===== src/rtl/debug_unit.sv =====
// UART-side debug controller: loads instruction memory from received bytes, runs the
// pipeline continuously or one step at a time, and reports cycle count and PC back.
module debug_unit #(
   parameter int             LEN       = 32,
   parameter int             ADDR_W    = 10,
   parameter logic [LEN-1:0] HALT_WORD = 32'hFFFF_FFFF
) (
   input  logic              clk,
   input  logic              reset,
   input  logic [7:0]        rx_data,
   input  logic              rx_done,
   input  logic              tx_done,
   input  logic              halt,
   input  logic [LEN-1:0]    pc,
   output logic              cpu_enable,
   output logic              cpu_reset,
   output logic              imem_wr_en,
   output logic [ADDR_W-1:0] imem_wr_addr,
   output logic [LEN-1:0]    imem_wr_data,
   output logic              tx_start,
   output logic [7:0]        tx_data
);

   localparam int WORD_BYTES = LEN / 8;
   localparam int REP_BYTES  = (2 * LEN) / 8;
   localparam int BCW        = $clog2(WORD_BYTES);
   localparam int TIW        = $clog2(REP_BYTES);

   localparam logic [7:0] CMD_START   = 8'h01;
   localparam logic [7:0] CMD_CONT    = 8'h02;
   localparam logic [7:0] CMD_STEPMOD = 8'h03;
   localparam logic [7:0] CMD_REPROG  = 8'h05;
   localparam logic [7:0] CMD_STEP    = 8'h06;

   typedef enum logic [2:0] {
      S_IDLE     = 3'd0,
      S_PROG     = 3'd1,
      S_WAIT     = 3'd2,
      S_CONT     = 3'd3,
      S_STEP     = 3'd4,
      S_STEP_RUN = 3'd5,
      S_SEND     = 3'd6
   } state_e;

   state_e              state_q, state_d;
   logic [BCW-1:0]      byte_cnt_q, byte_cnt_d;
   logic [ADDR_W-1:0]   addr_q, addr_d;
   logic [LEN-1:0]      word_q, word_d;
   logic [LEN-1:0]      cycle_count_q, cycle_count_d;
   logic [2*LEN-1:0]    report_q, report_d;
   logic [TIW-1:0]      tx_idx_q, tx_idx_d;
   logic                tx_wait_q, tx_wait_d;
   logic                from_step_q, from_step_d;
   logic                cpu_enable_q, cpu_enable_d;
   logic                cpu_reset_q, cpu_reset_d;
   logic                imem_wr_en_q, imem_wr_en_d;
   logic [ADDR_W-1:0]   imem_wr_addr_q, imem_wr_addr_d;
   logic [LEN-1:0]      imem_wr_data_q, imem_wr_data_d;
   logic                tx_start_q, tx_start_d;
   logic [7:0]          tx_data_q, tx_data_d;

   logic [LEN-1:0]      assembled_s;
   logic                enter_prog_s;

   assign assembled_s = {word_q[LEN-9:0], rx_data};

   // Next-state and registered-output logic for the whole controller.
   always_comb begin
      state_d        = state_q;
      byte_cnt_d     = byte_cnt_q;
      addr_d         = addr_q;
      word_d         = word_q;
      cycle_count_d  = cycle_count_q;
      report_d       = report_q;
      tx_idx_d       = tx_idx_q;
      tx_wait_d      = tx_wait_q;
      from_step_d    = from_step_q;
      cpu_enable_d   = 1'b0;
      cpu_reset_d    = 1'b0;
      imem_wr_en_d   = 1'b0;
      imem_wr_addr_d = imem_wr_addr_q;
      imem_wr_data_d = imem_wr_data_q;
      tx_start_d     = 1'b0;
      tx_data_d      = tx_data_q;
      enter_prog_s   = 1'b0;

      if (cpu_enable_q) begin
         cycle_count_d = cycle_count_q + LEN'(1'b1);
      end else begin
         cycle_count_d = cycle_count_q;
      end

      case (state_q)
         S_IDLE: begin
            if (rx_done && (rx_data == CMD_START)) begin
               enter_prog_s = 1'b1;
            end else begin
               state_d = S_IDLE;
            end
         end
         S_PROG: begin
            if (rx_done) begin
               word_d = assembled_s;
               if (byte_cnt_q == BCW'(WORD_BYTES - 1)) begin
                  byte_cnt_d     = '0;
                  imem_wr_en_d   = 1'b1;
                  imem_wr_addr_d = addr_q;
                  imem_wr_data_d = assembled_s;
                  addr_d         = addr_q + ADDR_W'(1'b1);
                  if (assembled_s == HALT_WORD) begin
                     state_d = S_WAIT;
                  end else begin
                     state_d = S_PROG;
                  end
               end else begin
                  byte_cnt_d = byte_cnt_q + BCW'(1'b1);
               end
            end else begin
               state_d = S_PROG;
            end
         end
         S_WAIT: begin
            if (rx_done) begin
               case (rx_data)
                  CMD_CONT: begin
                     state_d      = S_CONT;
                     cpu_enable_d = 1'b1;
                  end
                  CMD_STEPMOD: state_d = S_STEP;
                  CMD_REPROG:  enter_prog_s = 1'b1;
                  default:     state_d = S_WAIT;
               endcase
            end else begin
               state_d = S_WAIT;
            end
         end
         // The halt cycle itself is still an enabled cycle, so the report includes it.
         S_CONT: begin
            if (halt) begin
               state_d     = S_SEND;
               report_d    = {cycle_count_q + LEN'(1'b1), pc};
               from_step_d = 1'b0;
               tx_idx_d    = '0;
               tx_wait_d   = 1'b0;
            end else begin
               cpu_enable_d = 1'b1;
            end
         end
         S_STEP: begin
            if (rx_done) begin
               case (rx_data)
                  CMD_STEP: begin
                     state_d      = S_STEP_RUN;
                     cpu_enable_d = 1'b1;
                  end
                  CMD_REPROG: enter_prog_s = 1'b1;
                  default:    state_d = S_STEP;
               endcase
            end else begin
               state_d = S_STEP;
            end
         end
         S_STEP_RUN: begin
            state_d     = S_SEND;
            report_d    = {cycle_count_q + LEN'(1'b1), pc};
            from_step_d = 1'b1;
            tx_idx_d    = '0;
            tx_wait_d   = 1'b0;
         end
         S_SEND: begin
            if (!tx_wait_q) begin
               tx_start_d = 1'b1;
               tx_data_d  = report_q[2*LEN-1 -: 8];
               report_d   = {report_q[2*LEN-9:0], 8'h00};
               tx_wait_d  = 1'b1;
            end else if (tx_done) begin
               tx_wait_d = 1'b0;
               if (tx_idx_q == TIW'(REP_BYTES - 1)) begin
                  tx_idx_d = '0;
                  if (from_step_q && !halt) begin
                     state_d = S_STEP;
                  end else begin
                     state_d = S_WAIT;
                  end
               end else begin
                  tx_idx_d = tx_idx_q + TIW'(1'b1);
               end
            end else begin
               tx_wait_d = tx_wait_q;
            end
         end
         default: state_d = S_IDLE;
      endcase

      if (enter_prog_s) begin
         state_d       = S_PROG;
         cpu_reset_d   = 1'b1;
         byte_cnt_d    = '0;
         addr_d        = '0;
         cycle_count_d = '0;
      end else begin
         cpu_reset_d = 1'b0;
      end
   end

   // State and output registers; reset aborts any load, run or report in progress.
   always_ff @(posedge clk or negedge reset) begin
      if (!reset) begin
         state_q        <= S_IDLE;
         byte_cnt_q     <= '0;
         addr_q         <= '0;
         word_q         <= '0;
         cycle_count_q  <= '0;
         report_q       <= '0;
         tx_idx_q       <= '0;
         tx_wait_q      <= 1'b0;
         from_step_q    <= 1'b0;
         cpu_enable_q   <= 1'b0;
         cpu_reset_q    <= 1'b0;
         imem_wr_en_q   <= 1'b0;
         imem_wr_addr_q <= '0;
         imem_wr_data_q <= '0;
         tx_start_q     <= 1'b0;
         tx_data_q      <= 8'h00;
      end else begin
         state_q        <= state_d;
         byte_cnt_q     <= byte_cnt_d;
         addr_q         <= addr_d;
         word_q         <= word_d;
         cycle_count_q  <= cycle_count_d;
         report_q       <= report_d;
         tx_idx_q       <= tx_idx_d;
         tx_wait_q      <= tx_wait_d;
         from_step_q    <= from_step_d;
         cpu_enable_q   <= cpu_enable_d;
         cpu_reset_q    <= cpu_reset_d;
         imem_wr_en_q   <= imem_wr_en_d;
         imem_wr_addr_q <= imem_wr_addr_d;
         imem_wr_data_q <= imem_wr_data_d;
         tx_start_q     <= tx_start_d;
         tx_data_q      <= tx_data_d;
      end
   end

   assign cpu_enable   = cpu_enable_q;
   assign cpu_reset    = cpu_reset_q;
   assign imem_wr_en   = imem_wr_en_q;
   assign imem_wr_addr = imem_wr_addr_q;
   assign imem_wr_data = imem_wr_data_q;
   assign tx_start     = tx_start_q;
   assign tx_data      = tx_data_q;

endmodule


===== config.mk =====
export PLATFORM = asap7
export DESIGN_NAME = debug_unit
export DESIGN_NICKNAME = d
export VERILOG_FILES = /design/src/rtl/debug_unit.sv
export SDC_FILE = /design/constraint.sdc
export NUM_CORES = 1
export LEC_CHECK = 0
export BUFFER_PORTS_ARGS = -buffer_cell BUFx2_ASAP7_75t_R
export CAP_MARGIN = 20
export CORE_AREA = 3 3 25.1 25.3
export CORNER = BC
export CTS_BUF_LIST = BUFx8_ASAP7_75t_R
export DETAILED_ROUTE_END_ITERATION = 16
export DIE_AREA = 0 0 28.1 28.3
export GPL_TIMING_DRIVEN = 0
export PLACE_DENSITY = 0.48
export SYNTH_ARGS = -nofsm -noshare
export SYNTH_HDL_FRONTEND = slang
export SYNTH_SLANG_ARGS = --single-unit

===== constraint.sdc =====
# times in ps, capacitances in fF
create_clock -name clk -period 390 [get_ports clk]
set_input_delay 39 -clock clk [delete_from_list [all_inputs] [get_ports clk]]
set_output_delay 39 -clock clk [all_outputs]
set_load 1 [all_outputs]

===== asap7_excerpts/config.mk =====
# Excerpt of asap7/config.mk
# The design's config.mk overrides what is set with ?=.
export DONT_USE_CELLS          = *x1p*_ASAP7* *xp*_ASAP7*
export DONT_USE_CELLS          += SDF* ICG*
export MIN_ROUTING_LAYER       ?= M2
export MIN_CLK_ROUTING_LAYER   ?= M4
export MAX_ROUTING_LAYER       ?= M7

===== asap7_excerpts/tech.lef =====
# Excerpt of asap7/lef/asap7_tech_1x_201209.lef
LAYER M2
  TYPE ROUTING ;
  DIRECTION HORIZONTAL ;
  WIDTH 0.018 ;
  PITCH 0.045 0.036 ;
END M2
LAYER M3
  TYPE ROUTING ;
  DIRECTION VERTICAL ;
  PITCH 0.036 ;
  WIDTH 0.018 ;
END M3
LAYER M4
  TYPE ROUTING ;
  DIRECTION HORIZONTAL ;
  PITCH 0.048 ;
  WIDTH 0.024 ;
END M4
LAYER M5
  TYPE ROUTING ;
  DIRECTION VERTICAL ;
  PITCH 0.048 ;
  WIDTH 0.024 ;
END M5
LAYER M6
  TYPE ROUTING ;
  DIRECTION HORIZONTAL ;
  PITCH 0.064 ;
  WIDTH 0.032 ;
END M6
LAYER M7
  TYPE ROUTING ;
  DIRECTION VERTICAL ;
  PITCH 0.064 ;
  WIDTH 0.032 ;
  TYPE ROUTING ;
  DIRECTION VERTICAL ;
END M7
# Excerpt of asap7/lef/asap7sc7p5t_28_R_1x_220121a.lef
SITE asap7sc7p5t
  CLASS CORE ;
  SIZE 0.054 BY 0.270 ;
END asap7sc7p5t

===== asap7_excerpts/setRC.tcl =====
# Excerpt of asap7/setRC.tcl
# kohm/um and fF/um, for estimates until the routed wires are extracted.
set_layer_rc -layer M2 -resistance 4.62311E-02 -capacitance 1.84542E-01
set_layer_rc -layer M3 -resistance 3.63251E-02 -capacitance 1.53955E-01
set_layer_rc -layer M4 -resistance 2.03083E-02 -capacitance 1.89434E-01
set_layer_rc -layer M5 -resistance 1.93005E-02 -capacitance 1.71593E-01
set_layer_rc -layer M6 -resistance 1.18619E-02 -capacitance 1.76146E-01
set_layer_rc -layer M7 -resistance 1.25311E-02 -capacitance 1.47030E-01
set_wire_rc -signal -resistance 3.23151E-02 -capacitance 1.73323E-01
set_wire_rc -clock -resistance 5.13971E-02 -capacitance 1.44549E-01

===== asap7_excerpts/cells.lib =====
/* Excerpt of the cell library that the flow read, with its values unchanged. It holds, for a
   selection of cell families, the type with the most total area after synthesis of run 1. It also
   covers part of the worst setup path after synthesis of run 1. Delay tables are given for some
   arcs of that path, cut to the rows and columns near its slews and loads. The other tables are
   samples, cut to their first index points. Units and nominal conditions, the same in each file,
   are given once. Other cells, attributes and tables are omitted. */
/* asap7/lib/NLDM/asap7sc7p5t_INVBUF_RVT_FF_nldm_220122.lib.gz */
library (asap7sc7p5t_INVBUF_RVT_FF_nldm_211120) {
  delay_model : table_lookup;
  capacitive_load_unit (1,ff);
  leakage_power_unit : "1pW";
  time_unit : "1ps";
  voltage_unit : "1V";
  nom_temperature : 0;
  nom_voltage : 0.77;
  operating_conditions (PVT_0P77V_0C) {
    process : 1;
    temperature : 0;
    voltage : 0.77;
  }
  lu_table_template (delay_template_7x7_x1) {
    variable_1 : input_net_transition;
    variable_2 : total_output_net_capacitance;
  }
  cell (BUFx6f_ASAP7_75t_R) {
    area : 0.1458;
    pin (Y) {
      direction : output;
      function : "A";
      timing () {
        related_pin : "A";
        timing_sense : positive_unate;
        timing_type : combinational;
        cell_fall (delay_template_7x7_x1) {
          index_1 ("5, 10, 20, 40");
          index_2 ("5.76, 11.52");
          values ( \
            "13.293, 16.0337", \
            "14.9841, 17.745", \
            "18.0847, 20.795", \
            "22.59, 25.426" \
          );
        }
      }
    }
    pin (A) {
      direction : input;
      capacitance : 1.33316;
    }
  }
}
/* asap7/lib/NLDM/asap7sc7p5t_OA_RVT_FF_nldm_211120.lib.gz */
library (asap7sc7p5t_OA_RVT_FF_nldm_211120) {
  cell (OA21x2_ASAP7_75t_R) {
    area : 0.10206;
    leakage_power () {
      value : 118.393;
    }
    pin (Y) {
      direction : output;
      function : "(A1 * B) + (A2 * B)";
    }
    pin (A1) {
      direction : input;
      capacitance : 0.618357;
    }
    pin (A2) {
      direction : input;
      capacitance : 0.64849;
    }
    pin (B) {
      direction : input;
      capacitance : 0.636321;
    }
  }
}
/* asap7/lib/NLDM/asap7sc7p5t_SIMPLE_RVT_FF_nldm_211120.lib.gz */
library (asap7sc7p5t_SIMPLE_RVT_FF_nldm_250407) {
  lu_table_template (delay_template_7x7) {
    variable_1 : input_net_transition;
    variable_2 : total_output_net_capacitance;
  }
  power_lut_template (power_template_7x7) {
    variable_1 : input_transition_time;
    variable_2 : total_output_net_capacitance;
  }
  cell (AND2x2_ASAP7_75t_R) {
    area : 0.08748;
    pin (Y) {
      direction : output;
      function : "(A * B)";
      timing () {
        related_pin : "B";
        timing_sense : positive_unate;
        timing_type : combinational;
        cell_rise (delay_template_7x7) {
          index_1 ("5, 10, 20");
          index_2 ("1.44, 2.88, 5.76");
          values ( \
            "14.5526, 17.064, 21.3821", \
            "16.0074, 18.5079, 22.8394", \
            "18.674, 21.1732, 25.5252" \
          );
        }
      }
    }
    pin (A) {
      direction : input;
      capacitance : 0.565527;
    }
    pin (B) {
      direction : input;
      capacitance : 0.577011;
    }
  }
  cell (NAND2x1_ASAP7_75t_R) {
    area : 0.08748;
    cell_leakage_power : 73.0228;
    leakage_power () {
      value : 73.0228;
    }
    pin (Y) {
      direction : output;
      function : "(!A) + (!B)";
      internal_power () {
        related_pin : "B";
        rise_power (power_template_7x7) {
          index_1 ("5, 10");
          index_2 ("0.72, 1.44, 2.88");
          values ( \
            "0.258992, 0.283162, 0.305277", \
            "0.236216, 0.257186, 0.281577" \
          );
        }
      }
    }
    pin (A) {
      direction : input;
      capacitance : 1.07898;
    }
    pin (B) {
      direction : input;
      capacitance : 1.08055;
    }
  }
  cell (OR4x1_ASAP7_75t_R) {
    area : 0.10206;
    pin (Y) {
      direction : output;
      function : "(A) + (B) + (C) + (D)";
      timing () {
        related_pin : "D";
        timing_sense : positive_unate;
        timing_type : combinational;
        cell_fall (delay_template_7x7) {
          index_1 ("5, 10, 20");
          index_2 ("0.72, 1.44");
          values ( \
            "25.4774, 28.3551", \
            "26.2724, 29.148", \
            "27.7786, 30.6621" \
          );
        }
      }
    }
    pin (A) {
      direction : input;
      capacitance : 0.65693;
    }
    pin (B) {
      direction : input;
      capacitance : 0.613645;
    }
    pin (C) {
      direction : input;
      capacitance : 0.612334;
    }
    pin (D) {
      direction : input;
      capacitance : 0.630443;
    }
  }
  cell (OR5x1_ASAP7_75t_R) {
    area : 0.11664;
    pin (Y) {
      direction : output;
      function : "(A) + (B) + (C) + (D) + (E)";
      timing () {
        related_pin : "E";
        timing_sense : positive_unate;
        timing_type : combinational;
        cell_fall (delay_template_7x7) {
          index_1 ("10, 20, 40, 80");
          index_2 ("1.44, 2.88");
          values ( \
            "35.5111, 40.6736", \
            "36.968, 42.1233", \
            "39.3605, 44.5211", \
            "42.4702, 47.7857" \
          );
        }
      }
    }
    pin (A) {
      direction : input;
      capacitance : 0.56734;
    }
    pin (B) {
      direction : input;
      capacitance : 0.522478;
    }
    pin (C) {
      direction : input;
      capacitance : 0.520474;
    }
    pin (D) {
      direction : input;
      capacitance : 0.52088;
    }
    pin (E) {
      direction : input;
      capacitance : 0.561649;
    }
  }
  cell (XOR2x2_ASAP7_75t_R) {
    area : 0.16038;
    pin (Y) {
      direction : output;
      function : "(A * !B) + (!A * B)";
      timing () {
        related_pin : "B";
        timing_sense : non_unate;
        timing_type : combinational;
        cell_rise (delay_template_7x7) {
          index_1 ("10, 20");
          index_2 ("1.44, 2.88");
          values ( \
            "25.3921, 28.0178", \
            "28.3523, 30.9757" \
          );
        }
      }
    }
    pin (A) {
      direction : input;
      capacitance : 0.995826;
    }
    pin (B) {
      direction : input;
      capacitance : 1.08174;
    }
  }
}
/* asap7/lib/NLDM/asap7sc7p5t_SEQ_RVT_FF_nldm_220123.lib */
library (asap7sc7p5t_SEQ_RVT_FF_nldm_220123) {
  lu_table_template (delay_template_7x7) {
    variable_1 : input_net_transition;
    variable_2 : total_output_net_capacitance;
  }
  power_lut_template (passive_power_template_7x1) {
    variable_1 : input_transition_time;
  }
  cell (DFFASRHQNx1_ASAP7_75t_R) {
    area : 0.37908;
    leakage_power () {
      value : 190.671;
    }
    pin (QN) {
      direction : output;
      function : "IQN";
      timing () {
        related_pin : "CLK";
        timing_sense : non_unate;
        timing_type : rising_edge;
        cell_fall (delay_template_7x7) {
          index_1 ("5, 10");
          index_2 ("2.88, 5.76");
          values ( \
            "46.7566, 56.3899", \
            "48.2945, 57.9249" \
          );
        }
      }
    }
    pin (CLK) {
      direction : input;
      capacitance : 0.503152;
      internal_power () {
        when : "(!D * !RESETN * !SETN * !QN)";
        rise_power (passive_power_template_7x1) {
          index_1 ("5, 10, 20");
          values ( \
            "0.3345, 0.32966, 0.324972" \
          );
        }
      }
    }
    pin (D) {
      direction : input;
      capacitance : 0.623429;
    }
    pin (RESETN) {
      direction : input;
      capacitance : 0.802909;
    }
    pin (SETN) {
      direction : input;
      capacitance : 1.16446;
    }
    ff (IQN,IQNN) {
      clear : "!SETN";
      clocked_on : "CLK";
      next_state : "!D";
      preset : "!RESETN";
    }
  }
}

### The excerpt's cells in the synthesized netlist of run 1

Cells by type
* DFFASRHQNx1: number 194, area 73.542 um^2
* NAND2x1: number 96, area 8.398 um^2
* OA21x2: number 73, area 7.450 um^2
* XOR2x2: number 17, area 2.726 um^2
* AND2x2: number 28, area 2.449 um^2
* OR4x1: number 23, area 2.347 um^2
* OR5x1: number 14, area 1.633 um^2
* BUFx6f: number 2, area 0.292 um^2
* other types (28): number 494, area 45.183 um^2
* all cells: number 941, area 144.021 um^2

### Cell delays on the worst setup path before layout of run 1

No wires, ideal clock.

* path kind: register to register
* launch clock arrival: 0.0 ps

Arc by arc
* DFFASRHQNx1: pins CLK -> QN, edges rise -> fall, slew at the input 0.0 ps, load capacitance 4.21 fF, cell delay 49.7 ps, arrival at the output 49.7 ps
* OR5x1: pins E -> Y, edges fall -> fall, slew at the input 33.2 ps, load capacitance 2.49 fF, cell delay 42.3 ps, arrival at the output 92.0 ps
* OR3x1: pins A -> Y, edges fall -> fall, slew at the input 20.8 ps, load capacitance 1.33 fF, cell delay 24.4 ps, arrival at the output 116.4 ps
* BUFx6f: pins A -> Y, edges fall -> fall, slew at the input 11.7 ps, load capacitance 6.60 fF, cell delay 15.9 ps, arrival at the output 132.3 ps
* OR3x1: pins A -> Y, edges fall -> fall, slew at the input 9.1 ps, load capacitance 0.69 fF, cell delay 18.9 ps, arrival at the output 151.2 ps
* BUFx3: pins A -> Y, edges fall -> fall, slew at the input 8.6 ps, load capacitance 7.18 fF, cell delay 18.8 ps, arrival at the output 170.1 ps
* OR4x1: pins D -> Y, edges fall -> fall, slew at the input 15.0 ps, load capacitance 1.08 fF, cell delay 28.5 ps, arrival at the output 198.5 ps
* XOR2x2: pins B -> Y, edges fall -> rise, slew at the input 11.8 ps, load capacitance 0.58 fF, cell delay 24.4 ps, arrival at the output 222.9 ps
* AND2x2: pins B -> Y, edges rise -> rise, slew at the input 6.8 ps, load capacitance 0.62 fF, cell delay 13.7 ps, arrival at the output 236.5 ps

* data arrival time: 236.5 ps
* data required time: 375.4 ps
* slack: 138.8 ps

==> flow_summary.toml, run 1 <==
[clocking]
cts_sinks = 194
clock_latency_ps = 52
cts_tree = "built"
cts_max_path_buffers = 2
cts_root_buf = "BUFx8"
clk_transition_reported_paths_ps = 15
post_cts.repair.setup_buffers = 0
cts_buffers = 17
cts_max_level = 4

[critical_path]
slowest_delay_ps = 40
start_kind = "register"
r2r_slack_ps = 118
required_ps = 429
crit_fanout = 10
path_class = "register to register"
worstPathCellList = "BUFx3 > INVx1 > AND3x1 > NAND2x1 > AND2x2 > BUFx2 > BUFx2 > NAND2x1 > OA21x2"
crit_arrival_ps = 311
end_kind = "register"
r2r-end = "report_q[59]$_DFFE_PN0P_"
crit_start = "state_q[2]$_DFFE_PN0P_"
r2r_start = "state_q[2]$_DFFE_PN0P_"
reg2reg_depth = 9
cp_slowest_cell = "DFFASRHQNx1"

[cells_and_area]
fin_area_um2 = 171
finalNetCount = 1314
n_fill_cell = 2397
drive_gt1_frac = 0.326
diodes = 0
mostFrequentLayoutCells = "194 x DFFASRHQNx1, 194 x TIEHIx1, 174 x BUFx2"
area_growth_pct = 18.5

[sta]
tns_ps = 0
post-route-min-period_ps = 272
rsz0062_at_grt = "false"
slew_viol_final = 0
finalSetupViolCount = 0
slew_headroom = 0.472
worst_slew_pin_slew_ps = 169
skew_ps = 4.21
min_period_over_period = 0.698
setup_slack_ps = 118
final-hold-violation-count = 0
max_freq_mhz = 3680

[synth]
synth.area.top_cells = "DFFASRHQNx1 51%, NAND2x1 5.8%, OA21x2 5.2%"
ys_ff_latch = 194
synth_cells = 941
yosysWarnings = 1
synth_top_area_share = 0.511
postSynthAreaPerCell_um2 = 0.153
yosys.area.top_type = "DFFASRHQNx1"
synth.distinct_cells = 36
yosysSeqAreaShare = 0.511
synth_area_um2 = 144
async_flop_share = 1.00
synth_flop_cell = "DFFASRHQNx1"

[route]
via_count = 9945
drt_iter0_drc = 238
routed_via_density = 6.89
wire_per_inst_um = 2.49
drtPass1Iterations = 4
routed_wl_mm = 3.60
ant_nets = 0
drc = 0

[place]
placed_area_um2 = 165
hpwl_mm = 2.67
place.gp.congestion = 0.546
io_buffer_count = 97
pre_cts_ws_ps = 121

[power_and_ir_drop]
p_int_uw = 2020
pwr-share-seq = 0.450
switching_power_uw = 1110
comb_power_share = 0.387
power.density_mw_per_mm2 = 18400
ir_worst_vdd_mv = 7.00
power_leakage_uw = 0.0852
power_frac_clock = 0.164
switching_share = 0.354

[hold_path]
hp-class = "input pin to async pin"

[outcome]
status = "finished clean"

[global_routing]
grt_max_degree = 64
grt_util_all_layers = 0.0551
grt_pass1_vias = 8963
overflow = 0
grt_pass1_wl_mm = 5.45

[die]
die_area_um2 = 795
num_io_pins = 99
start_util = 0.299
rows = 81
fp.dieW_um = 28.1
die_h_um = 28.3
core_um2 = 482

[flow_run]
drv_cap = 0
==> worst max-delay path by stage <==
stage                                                to  cells after the start
after floorplan           cycle_count_q[23]$_DFFE_PN0P_                      8
after global placement     imem_wr_data[15]$_DFFE_PN0P_                      1
after detailed placement       report_q[59]$_DFFE_PN0P_                      9
after CTS                      report_q[59]$_DFFE_PN0P_                      9
after global routing           report_q[59]$_DFFE_PN0P_                      9
final                          report_q[59]$_DFFE_PN0P_                      9
==> per-layer routing <==
layer,share of wire,wire length [um],global-route usage
M2,0.43,1540,0.129
M3,0.47,1680,0.101
M4,0.075,271,0.0205
M5,0.032,115,0.0195
M6,0,0,0
M7,0,0,0
==> state kept, by name, indices dropped and copies added, names as in the netlist <==
| register | count |
|---|---|
| cpu_reset | 1 |
| tx_data | 8 |
| imem_wr_addr | 10 |
| from_step_q | 1 |
| imem_wr_data | 32 |
| imem_wr_en | 1 |
| word_q | 24 |
| tx_start | 1 |
| state_q | 3 |
| tx_wait_q | 1 |
| cycle_count_q | 32 |
| addr_q | 10 |
| byte_cnt_q | 2 |
| tx_idx_q | 3 |
| report_q | 64 |
| cpu_enable | 1 |
==> cells in the mapped netlist (22+ instances only) <==
master,instances
OA21x2,73
AOI21x1,61
AO21x1,31
OR2x2,22
AND3x1,48
OA211x2,53
OR3x1,32
NAND2x1,96
OR4x1,23
INVx1,83
AND2x2,28
DFFASRHQNx1,194
BUFx2,62
NOR2x1,24
OAI21x1,36
==> worst max-delay path, delay by kind of cell, from the launching register on <==
kind | cells | cell delay, ps
flops | 1 | 40
compound gates | 1 | 17
simple gates | 4 | 99
buf+inv | 4 | 98
==> through the flow <==
step | total power [uW] | hold slack, ps | instances | util
floorplan | 2350 | 22.1 | 1134 | -
global placement | 2650 | 37.9 | 1393 | 0.341
detailed placement | 2650 | 38.5 | 1396 | 0.343
CTS | 3170 | 0.0178 | 1444 | 0.354
global route | 3270 | 0.0704 | 1444 | 0.354
finish | 3140 | 3.76 | 1444 | 0.354
==> cell families after synthesis <==
logic type,Yosys count,synth area share
flops,194,0.511
other cells,1,0.000304
buf+inv,152,0.0617
xor+xnor,27,0.0302
simple gates,296,0.187
compound gates,271,0.210
==> power groups by stage <==
| stage | combinational, uW | sequential (uW) | clock, uW |
|---|---|---|---|
| floorplan | 961 | 1390 | 0 |
| global placement | 1220 | 1440 | 0 |
| detailed placement | 1230 | 1430 | 0 |
| CTS | 1230 | 1410 | 527 |
| global route | 1290 | 1430 | 550 |
| finish | 1210 | 1410 | 514 |
==> layout make-up <==
type | count | area, um^2 | share of cell area
flip-flops and latches | 194 | 73.5 | 0.431
multi-input cells | 594 | 61.6 | 0.361
repair buffers | 116 | 9.23 | 0.0541
tie cells | 194 | 8.49 | 0.0497
plain buffers | 68 | 5.19 | 0.0304
well taps | 162 | 4.72 | 0.0277
inverters | 84 | 3.69 | 0.0216
clock buffers | 20 | 3.50 | 0.0205
clock inverters | 12 | 0.787 | 0.00461
==> what timing repair did <==
action / in CTS / in global routing
hold buffers: 16 / 0
gates resized for setup: 0 / 0
hold endpoints to repair: 35 / 0
Note: power is estimated with default switching activity, not from simulation.
==> run 2: changes to the inputs <==
==> config.mk (replaced) <==
export PLATFORM = asap7
export DESIGN_NAME = debug_unit
export DESIGN_NICKNAME = d
export VERILOG_FILES = /design/src/rtl/debug_unit.sv
export SDC_FILE = /design/constraint.sdc
export NUM_CORES = 1
export LEC_CHECK = 0
export ABC_AREA = 1
export BUFFER_PORTS_ARGS = -buffer_cell BUFx2_ASAP7_75t_R
export CAP_MARGIN = 20
export CORE_AREA = 3 3 25.6 25.8
export CORNER = BC
export CTS_BUF_LIST = BUFx8_ASAP7_75t_R
export DETAILED_ROUTE_END_ITERATION = 16
export DIE_AREA = 0 0 28.6 28.8
export GPL_TIMING_DRIVEN = 0
export PLACE_DENSITY = 0.49
export SYNTH_ARGS = -nofsm -noshare
export SYNTH_HDL_FRONTEND = slang
export SYNTH_SLANG_ARGS = --single-unit
==> constraint.sdc (replaced) <==
# times in ps, capacitances in fF
create_clock -name clk -period 232 [get_ports clk]
set_input_delay 23.2 -clock clk [delete_from_list [all_inputs] [get_ports clk]]
set_output_delay 23.2 -clock clk [all_outputs]
set_load 1 [all_outputs]
==> flow_summary.toml, run 2 <==
[clocking]
clock_latency_ps = 51
cts_max_path_buffers = 2
cts_tree = "built"
cts_buffers = 17
clk_transition_reported_paths_ps = 16
cts_max_level = 4
cts_sinks = 194
cts_root_buf = "BUFx8"

[die]
start_util = 0.299
rows = 83
num_io_pins = 99
die_h_um = 28.8
core_um2 = 506
die_area_um2 = 824
fp.dieW_um = 28.6

[critical_path]
required_ps = 268
end_kind = "register"
r2r_slack_ps = 5
slowest_delay_ps = 43
crit_fanout = 10
path_delay_family = "buffers and inverters"
path_class = "register to register"
start_kind = "register"
crit_top_cell = "BUFx3"
cp_slowest_cell = "DFFASRHQNx1"
reg2reg_depth = 9
r2r-end = "report_q[44]$_DFFE_PN0P_"
cp_num_buf_inv = 5
worstPathCellList = "BUFx3 > BUFx3 > AND3x2 > AOI21x1 > AND2x4 > INVx2 > BUFx3 > BUFx4f > OAI22x1"
r2r_start = "state_q[1]$_DFFE_PN0P_"
crit_arrival_ps = 262

[route]
drt_iter0_drc = 162
routed_via_density = 6.42
drc = 0
ant_nets = 0
routed_wl_mm = 3.60
via_count = 10500
wire_per_inst_um = 2.21
drtPass1Iterations = 4

[synth]
ys_ff_latch = 194
yosysWarnings = 1
synth_flop_cell = "DFFASRHQNx1"
synth_area_um2 = 151
synth_top_area_share = 0.487
yosysSeqAreaShare = 0.487
synth.area.top_cells = "DFFASRHQNx1 49%, NOR2x1 13%, AO21x1 10%"
yosys.area.top_type = "DFFASRHQNx1"
yosysMostFrequentCell = "NOR2x1"
synth_common_cells = "222 x NOR2x1, 194 x DFFASRHQNx1, 177 x AO21x1, 127 x INVx1, 81 x NAND2x1"
async_flop_share = 1.00
postSynthAreaPerCell_um2 = 0.142
synth.distinct_cells = 36
synth_cells = 1067

[global_routing]
grt_pass1_vias = 9543
grt_pass1_wl_mm = 5.47
grt_max_degree = 65
overflow = 0
grt_util_all_layers = 0.0526

[sta]
final-hold-violation-count = 0
tns_ps = 0
slew_headroom = 0.575
rsz0062_at_grt = "true"
slew_viol_final = 0
max_freq_mhz = 4410
min_period_over_period = 0.977
finalSetupViolCount = 0
skew_ps = 4.39
worst_slew_pin_slew_ps = 136
post-route-min-period_ps = 227

[cells_and_area]
drive_gt1_frac = 0.224
area_growth_pct = 21.1
multiInputGateArea_um2 = 68.0
fin_util = 0.362
largest_register = "report_q"
layout_commonest_cell = "NOR2x1"
n_fill_cell = 2489
mostFrequentLayoutCells = "220 x NOR2x1, 194 x DFFASRHQNx1, 194 x TIEHIx1"
largest_reg_flops = 64
area.sequential_um2 = 73.5
finalNetCount = 1496
diodes = 0

[place]
hpwl_mm = 2.69
io_buffer_count = 97
place.gp.congestion = 0.550

[power_and_ir_drop]
power_leakage_uw = 0.0843
power.density_mw_per_mm2 = 28200
ir_worst_vdd_mv = 7.90

[hold_path]
whs_endpoint = "imem_wr_data[5]$_DFFE_PN0P_"
whs_path_depth = 4
min-delay-start = "rx_data[5]"
hp-class = "input pin to register"

[outcome]
status = "finished clean"

[flow_run]
drv_cap = 0
run 2: changes by cell type after synthesis, sizes merged, moves of 26 or more:
| cell | previous run | this run |
|---|---|---|
| OR3 | 33 | 1 |
| OA21 | 73 | 8 |
| AND3 | 48 | 22 |
| AOI21 | 61 | 22 |
| NOR2 | 24 | 225 |
| OA211 | 53 | 2 |
| AO21 | 31 | 177 |
| INV | 84 | 134 |
run 2: timing repair:
action / 4_1_cts / 5_1_grt
hold buffers: 53 / 0
resized for setup: 10 / 14
setup endpoints to repair: 150 / 60
pin swaps: 3 / 3
setup buffers: 11 / 8
hold endpoints to repair: 82 / 0
run 2: metrics by stage:
stage	cell area, um^2	power (uW)	cells	setup WS (ps)	hold slack (ps)
after floorplan	160	3760	1260	-0.971	6.30
after global placement	171	4240	1523	-72.5	38.0
after detailed placement	172	4240	1526	-31.4	38.8
after CTS	182	5180	1622	1.02	0.654
after global routing	183	5390	1630	-1.75	0.157
final	183	5160	1630	5.31	4.62
run 2: cell type report:
class	count	share of cell area
Tie cell	194	0.0464
Clock inverter	12	0.00430
Timing Repair Buffer	172	0.0743
Buffer	49	0.0222
Inverter	134	0.0333
Tap cell	166	0.0265
Multi-Input combinational cell	689	0.372
Clock buffer	20	0.0191
Sequential cell	194	0.402
run 2: worst max-delay path by stage:
stage | start | to | depth (start not counted)
after floorplan | state_q[1]$_DFFE_PN0P_ | addr_q[8]$_DFFE_PN0P_ | 10
after global placement | reset | imem_wr_data[17]$_DFFE_PN0P_ | 1
after detailed placement | state_q[0]$_DFFE_PN0P_ | cycle_count_q[8]$_DFFE_PN0P_ | 9
after CTS | state_q[2]$_DFFE_PN0P_ | tx_idx_q[1]$_DFFE_PN0P_ | 9
after global routing | state_q[2]$_DFFE_PN0P_ | report_q[11]$_DFFE_PN0P_ | 10
final | state_q[1]$_DFFE_PN0P_ | report_q[44]$_DFFE_PN0P_ | 9
run 2: cells by family after synthesis:
group | synth area share
compound gates | 0.190
buf+inv | 0.0648
flops | 0.487
xor+xnor | 0.0181
other cells | 0.000290
simple gates | 0.240
run 2: routing by layer:
metal  part of all wire  routed length, um  track usage
M2                 0.43               1540        0.125
M3                 0.46               1650       0.0979
M4                0.088                316       0.0213
M6                    0                  0            0
M5                0.025                 90       0.0129
M7                    0                  0            0
run 2: report_power, final:
group	internal, uW	switching (uW)	leakage [uW]
registers	1660	323	0.0209
logic	1050	1270	0.0599
clock network	409	453	0.00353
total	3120	2040	0.0843
run 2: worst reg2reg max path: stages (launching register included):
cell	delay, ps
DFFASRHQNx1	43
BUFx3	17
BUFx3	13
AND3x2	16
AOI21x1	21
AND2x4	25
INVx2	9
BUFx3	22
BUFx4f	26
OAI22x1	19
==> run 3: changes to the inputs <==
--- a/config.mk
+++ b/config.mk
@@ -8,13 +8,15 @@
 export ABC_AREA = 1
 export BUFFER_PORTS_ARGS = -buffer_cell BUFx2_ASAP7_75t_R
 export CAP_MARGIN = 20
+export CELL_PAD_IN_SITES_DETAIL_PLACEMENT = 0
+export CELL_PAD_IN_SITES_GLOBAL_PLACEMENT = 1
 export CORE_AREA = 3 3 25.6 25.8
 export CORNER = BC
 export CTS_BUF_LIST = BUFx8_ASAP7_75t_R
 export DETAILED_ROUTE_END_ITERATION = 16
 export DIE_AREA = 0 0 28.6 28.8
 export GPL_TIMING_DRIVEN = 0
-export PLACE_DENSITY = 0.49
+export PLACE_DENSITY = 0.57
 export SYNTH_ARGS = -nofsm -noshare
 export SYNTH_HDL_FRONTEND = slang
 export SYNTH_SLANG_ARGS = --single-unit
==> flow_summary.toml, run 3 (synthesized netlist as in run 2, its figures left out) <==
[flow_run]
drv_cap = 0

[clocking]
clock_latency_ps = 53
cts_root_buf = "BUFx8"
cts_buffers = 17
clk_transition_reported_paths_ps = 14
cts_tree = "built"
cts_sinks = 194
cts_max_path_buffers = 2
cts_max_level = 4

[global_routing]
overflow = 0
grt_util_all_layers = 0.0535
grt_max_degree = 68
grt_pass1_vias = 9688
grt_pass1_wl_mm = 5.52

[cells_and_area]
mostFrequentLayoutCells = "221 x NOR2x1, 194 x DFFASRHQNx1, 194 x TIEHIx1"
largest_reg_flops = 64
largest_register = "report_q"
n_fill_cell = 2605
fin_area_um2 = 183
drive_gt1_frac = 0.222
fin_util = 0.361
finalNetCount = 1495
layout_commonest_cell = "NOR2x1"
diodes = 0
area_growth_pct = 21.1
finalNonFillerCells = 1629

[place]
place.gp.congestion = 0.549
placed_area_um2 = 172
io_buffer_count = 97
hpwl_mm = 2.71
place_inst = 1525

[sta]
slew_headroom = 0.463
rsz0062_at_grt = "true"
tns_ps = 0
final-hold-violation-count = 0
post-route-min-period_ps = 228
worst_slew_pin_slew_ps = 172
skew_ps = 4.32
min_period_over_period = 0.983
max_freq_mhz = 4390
slew_viol_final = 0
finalSetupViolCount = 0

[route]
drc = 0
drtPass1Iterations = 4
wire_per_inst_um = 2.22
drt_iter0_drc = 171
routed_wl_mm = 3.62
ant_nets = 0
routed_via_density = 6.36
via_count = 10400

[die]
die_h_um = 28.8
start_util = 0.299
rows = 83
die_area_um2 = 824
core_um2 = 506
fp.dieW_um = 28.6
num_io_pins = 99

[critical_path]
slowest_delay_ps = 47
crit_arrival_ps = 264
start_kind = "register"
crit_fanout = 10
cp_slowest_cell = "DFFASRHQNx1"
path_class = "register to register"
required_ps = 269
end_kind = "register"
worstPathCellList = "INVx2 > NOR2x2 > NAND2x1 > AOI21x1 > OAI21x1 > AND2x4 > INVx4 > BUFx6f > OAI22x1"

[power_and_ir_drop]
p_total_uw = 5160
power.density_mw_per_mm2 = 28200
power_leakage_uw = 0.0845
ir_worst_vdd_mv = 8.26

[hold_path]
hp-class = "input pin to register"

[outcome]
status = "finished clean"
-- run 3: per-layer routing --
metal | GRT usage | wire [um] | vias to the layer above
M2 | 0.123 | 1540 | 5936
M1 | - | - | 3989
M7 | 0 | 0 | -
M4 | 0.0240 | 297 | 77
M3 | 0.0979 | 1650 | 349
M6 | 0 | 0 | 0
M5 | 0.0186 | 133 | 6
-- run 3: critical path: cells and delay by family (launching register included) --
kind	cells	cell delay, ps
AOI/OAI and AO/OA	3	43
buffers and inverters	3	53
DFF	1	47
and+or+nand+nor	3	58
-- run 3: final cells by class --
type | count | area (um^2) | share of cell area
plain buffers | 49 | 4.18 | 0.0229
clock buffers | 20 | 3.50 | 0.0191
clock inverters | 12 | 0.816 | 0.00447
inverters | 134 | 6.08 | 0.0333
multi-input cells | 689 | 68.0 | 0.372
flip-flops and latches | 194 | 73.5 | 0.402
well taps | 166 | 4.84 | 0.0265
tie cells | 194 | 8.49 | 0.0464
repair buffers | 171 | 13.4 | 0.0731
-- run 3: through the flow --
stage | hold WS [ps] | setup WS, ps
2_1_floorplan | 6.30 | -0.971
3_3_place_gp | 38.2 | -54.5
3_5_place_dp | 38.5 | -34.2
4_1_cts | 1.90 | 0.579
5_1_grt | 1.35 | -4.06
6_report | 6.19 | 4.06
-- run 3: report_power, final --
part,total (uW),internal [uW],switching [uW]
logic,2300,1050,1250
clock network,874,411,463
registers,1990,1660,328
-- run 3: what timing repair did --
item / 4_1_cts / 5_1_grt
pin swaps: 4 / 3
gates resized for setup: 12 / 16
hold buffers: 54 / 0
setup buffers: 8 / 10
hold endpoints to repair: 86 / 0
endpoints found under the setup margin: 144 / 111
cloned: 0 / 0
-- run 3: final timing paths --
| check | startpoint | endpoint | slack, ps | depth (start not counted) |
|---|---|---|---|---|
| hold reg to reg | report_q[34]$_DFFE_PN0P_ | report_q[34]$_DFFE_PN0P_ | 38 | 1 |
| max in group asynchronous | reset | report_q[23]$_DFFE_PN0P_ | 118 | 4 |
| setup / recovery | state_q[0]$_DFFE_PN0P_ | cycle_count_q[2]$_DFFE_PN0P_ | 4 | 9 |
| hold / removal | rx_data[3] | word_q[3]$_DFFE_PN0P_ | 6 | 3 |
| setup reg to reg | state_q[0]$_DFFE_PN0P_ | cycle_count_q[2]$_DFFE_PN0P_ | 4 | 9 |
| min in group asynchronous | reset | imem_wr_data[10]$_DFFE_PN0P_ | 11 | 3 |
